===== src/rtl/seg7_scan_driver.sv =====
// Eight-digit common-anode seven-segment scan driver.
// Data is snapshotted once per frame and decoded into a registered, active-low output stage.
module seg7_scan_driver #(
  parameter int unsigned SCAN_CNT   = 50000,
  parameter int unsigned BLINK_BITS = 25
) (
  input  logic        clk,
  input  logic        rst,
  input  logic        EN,
  input  logic [31:0] Disp_num,
  input  logic [7:0]  LE,
  input  logic [7:0]  point,
  output logic [7:0]  AN,
  output logic [7:0]  SEGMENT,
  output logic        frame_tick
);

  localparam int unsigned CntW = (SCAN_CNT > 1) ? $clog2(SCAN_CNT) : 1;

  logic [CntW-1:0]       cnt_q, cnt_d;
  logic [2:0]            idx_q, idx_d;
  logic [BLINK_BITS-1:0] blink_q;
  logic [31:0]           snap_num_q;
  logic [7:0]            snap_le_q, snap_pt_q;
  logic                  frame_start;
  logic [3:0]            nib;
  logic [7:0]            an_d, seg_d;

  function automatic logic [6:0] hex2seg(input logic [3:0] n);
    logic [6:0] s;
    case (n)
      4'h0: s = 7'h40;
      4'h1: s = 7'h79;
      4'h2: s = 7'h24;
      4'h3: s = 7'h30;
      4'h4: s = 7'h19;
      4'h5: s = 7'h12;
      4'h6: s = 7'h02;
      4'h7: s = 7'h78;
      4'h8: s = 7'h00;
      4'h9: s = 7'h10;
      4'hA: s = 7'h08;
      4'hB: s = 7'h03;
      4'hC: s = 7'h46;
      4'hD: s = 7'h21;
      4'hE: s = 7'h06;
      default: s = 7'h0E;
    endcase
    return s;
  endfunction

  assign frame_start = (cnt_q == '0) && (idx_q == 3'd0);

  // Digit dwell divider; the 3-bit index wraps 7 -> 0 naturally.
  always_comb begin
    cnt_d = cnt_q + CntW'(1);
    idx_d = idx_q;
    if (cnt_q == CntW'(SCAN_CNT - 1)) begin
      cnt_d = '0;
      idx_d = idx_q + 3'd1;
    end
  end

  always_ff @(posedge clk or posedge rst) begin
    if (rst) begin
      cnt_q   <= '0;
      idx_q   <= 3'd0;
      blink_q <= '0;
    end else begin
      cnt_q   <= cnt_d;
      idx_q   <= idx_d;
      blink_q <= blink_q + BLINK_BITS'(1);
    end
  end

  // Frame-coherent snapshot: only the first cycle of a frame may load.
  always_ff @(posedge clk or posedge rst) begin
    if (rst) begin
      snap_num_q <= 32'h0;
      snap_le_q  <= 8'h0;
      snap_pt_q  <= 8'h0;
    end else if (frame_start && EN) begin
      snap_num_q <= Disp_num;
      snap_le_q  <= LE;
      snap_pt_q  <= point;
    end
  end

  always_comb begin
    nib   = snap_num_q[{idx_q, 2'b00} +: 4];
    an_d  = ~(8'h01 << idx_q);
    seg_d = {~snap_pt_q[idx_q], hex2seg(nib)};
    // Blanking leaves AN walking so per-digit timing never changes.
    if (snap_le_q[idx_q] && blink_q[BLINK_BITS-1]) begin
      seg_d = 8'hFF;
    end
  end

  always_ff @(posedge clk or posedge rst) begin
    if (rst) begin
      AN         <= 8'hFF;
      SEGMENT    <= 8'hFF;
      frame_tick <= 1'b0;
    end else begin
      AN         <= an_d;
      SEGMENT    <= seg_d;
      frame_tick <= frame_start;
    end
  end

endmodule

===== config.mk =====
export PLATFORM = ihp-sg13g2
export DESIGN_NAME = seg7_scan_driver
export DESIGN_NICKNAME = d
export VERILOG_FILES = /design/src/rtl/seg7_scan_driver.sv
export SDC_FILE = /design/constraint.sdc
export NUM_CORES = 1
export LEC_CHECK = 0
export ABC_AREA = 1
export BUFFER_PORTS_ARGS = -buffer_cell sg13g2_buf_4
export CAP_MARGIN = 20
export CELL_PAD_IN_SITES_DETAIL_PLACEMENT = 1
export CELL_PAD_IN_SITES_GLOBAL_PLACEMENT = 1
export CORE_ASPECT_RATIO = 0.5
export CORE_MARGIN = 18
export CORE_UTILIZATION = 42
export CTS_CLUSTER_DIAMETER = 60
export DETAILED_ROUTE_END_ITERATION = 16
export PLACE_DENSITY = 0.81
export SKIP_LAST_GASP = 1
export SYNTH_ARGS = -nofsm -noshare
export SYNTH_HDL_FRONTEND = slang
export SYNTH_SLANG_ARGS = --single-unit

===== constraint.sdc =====
create_clock -name clk -period 2.4 [get_ports clk]
set_clock_uncertainty 0.1 [all_clocks]
set_input_delay 0.24 -clock clk [delete_from_list [all_inputs] [get_ports clk]]
set_output_delay 0.24 -clock clk [all_outputs]
set_load 0.005 [all_outputs]

==> reports/metrics.yaml <==
portBuffers: 67
p_leak_nw: 606
cts-root-buf: "buf_8"
ir_worst_vdd_v: 0.0166
n_fill_cell: 1227
fp.dieH_um: 137
max_slew_margin_pct: 85.7
overflow: 0
wire_per_inst_um: 27.5
clockBufferDepth: 2
wl_metal2_mm: 9.25
tightest_slew_ps: 359
antennaDiodeCount: 0
synth_area_leaders: "dfrbpq_1, mux2_1, inv_1"
drtIter0Drc: 191
cts_buffers: 17
rr_startpoint: "idx_q[0]"
reg2reg_to: "snap_num_q[1]"
grtUsageTotal_pct: 6.56
min_path_type: "in -> reg"
fin_util_pct: 53.2
yosysMostFrequentCell: "dfrbpq_1"
wl_metal4_um: 276
pin_count: 68
h-tree-depth: 4
viasPerCell: 5.99
gp_congestion: 0.478
cts_tree: "done"
clock-sinks: 109
violations: "fanout limit"
syn-instance-count: 456
crit_type: "reg -> reg"
layout_min_cycle_time_ps: 2100
antenna_found_initial: 0
whs_path_depth: 3
power_per_cell_area_nw_per_um2: 390
yosysWarnings: 1
place_ws_ps: 267
layout_setup_ws_ps: 299
hpwl_mm: 12.0
p_total_w: 0.00412
fp-row-count: 26
r2r.worst_path.cells: 10
finalCritPeriodShare_pct: 87.5
worst_setup_path_start_kind: "flip-flop"
yosys.area.top_type_share_pct: 61.8
chipWidth_um: 239
drive_above_1_share_pct: 17.3
max_cap_violations: 0
drv_fanout: 1
crit_required_ps: 2470
ys_types: 26
clock_latency_ps: 300
taps: 0
cp_max_fo: 8
die_area_um2: 32800
syn_area_um2: 8630
avgSynthCellArea_um2: 18.9
start_util_pct: 43.5
areaGrowthSynthToFinish_pct: 22.5
detail-route-antenna-nets: 0
placed_cells_incl_taps: 544
fin_tns_setup_ps: 0
synthTopCellsByCount: "dfrbpq_1, inv_1, nor2_1"
grt_max_degree: 17
synth_nets: 507
core_area_um2: 19900
grt_pass1_vias: 3754
routed-wl-metal3_mm: 6.09
via_count: 3397
ys_ff_latch: 109
yosysSeqAreaShare_pct: 61.8
rsz0062_at_grt: "false"
worstHoldStart: "Disp_num[30]"
slew_viol_final: 0
firstDrtPassIters: 4
cp-end-kind: "flip-flop"
path_clk_slew_ps: 30
drc: 0
ys.flop_type: "dfrbpq_1"
min_to: "snap_num_q[30]"
setup_viol: 0
layout.nets: 617
grt_first_pass_wirelength_mm: 25.4
hold_violations: 0
final_cells: 567
max_freq_mhz: 476
routed_wl_mm: 15.6
synth_top_area_cell: "dfrbpq_1"
worstPathArrival_ps: 2170
r2r_slack_ps: 300
status: "finished, violations left"
-- through the flow --
stage	cell area (µm²)	hold slack, ps
finish	10600	21.4
global route	10600	5.69
global placement	9780	146
floorplan	8640	137
CTS	10500	8.85
detailed placement	9780	159
-- what timing repair did --
action                                 CTS  global route
endpoints found under the hold margin    0             1
hold buffers                             0             1
setup endpoints to repair                0             2
resized for setup                        0             0
setup buffers                            0             2
-- logic make-up (layout without fill, tap and decap cells) --
logic type | after synthesis | count (layout) | share of synthesized area [%]
buf+inv | 83 | 194 | 5.72
simple gates | 148 | 148 | 14.6
compound gates | 60 | 60 | 6.97
xor+xnor | 22 | 22 | 3.70
flops | 109 | 109 | 61.8
mux | 34 | 34 | 7.14
-- registers in the layout, summed over array words and instances, names as in the netlist, 3 cells and up --
register / cells
AN: 8
SEGMENT: 8
blink_q: 25
cnt_q: 16
idx_q: 3
snap_le_q: 8
snap_num_q: 32
snap_pt_q: 8
-- final cells by class --
class                      count  area [µm²]  area share [%]
sequential                   109        5340            50.5
clock buffer                  17         749            7.09
clock inverter                 3        16.3           0.154
multi-input combinational    264        2800            26.5
timing repair buffer         104        1280            12.1
inverter                      70         385            3.64
-- cell usage in the layout, fill, tap and decap left out --
cell             n
nor2_1          48
buf_2            2
nor2b_1         14
a22oi_1          9
a21oi_1         34
nand2b_1         1
and3_1           1
inv_1           71
nor2_2           1
nor2b_2          1
xor2_1           9
buf_4           71
nor3_1          11
buf_8            1
nor3_2           3
a221oi_1         7
nor4_2           1
xnor2_1         13
nand2_1         34
nor4_1           3
buf_1           30
inv_2            2
nand4_1         11
o21ai_1          9
dlygate4sd3_1    1
nand3_1         19
dfrbpq_1       109
mux2_1          34
buf_16          16
a21o_1           1
-- routing by layer --
layer   share of wire [%]  global-route usage (%)
Metal4                1.8                   0.146
Metal5             0.0064                       0
Metal3                 39                    9.38
Metal2                 59                    17.7
-- worst max path at each step --
stage,from,endpoint,slack [ps],cells after the start
6_report,idx_q[0],snap_num_q[1],300,10
5_1_grt,blink_q[0],blink_q[22],60,10
4_1_cts,blink_q[0],blink_q[22],290,10
3_5_place_dp,blink_q[0],blink_q[22],270,10
3_3_place_gp,idx_q[0],snap_num_q[5],440,9
2_1_floorplan,blink_q[0],blink_q[21],720,9
-- power by group --
part,internal [W],switching (W)
Clock,0.00100,0.000500
Sequential,0.00247,0.0000147
Combinational,0.0000788,0.0000614
-- worst max-delay path, cell delays in order (launching register included) --
cell and delay, ps:
dfrbpq_1 220, nor2_2 200, inv_1 200, nor2_1 140, nand3_1 120, nor3_1 140
nand2_1 350, buf_4 190, buf_1 140, nor2_1 100, a21oi_1 60
No activity file was read; power rests on OpenSTA's default activity.
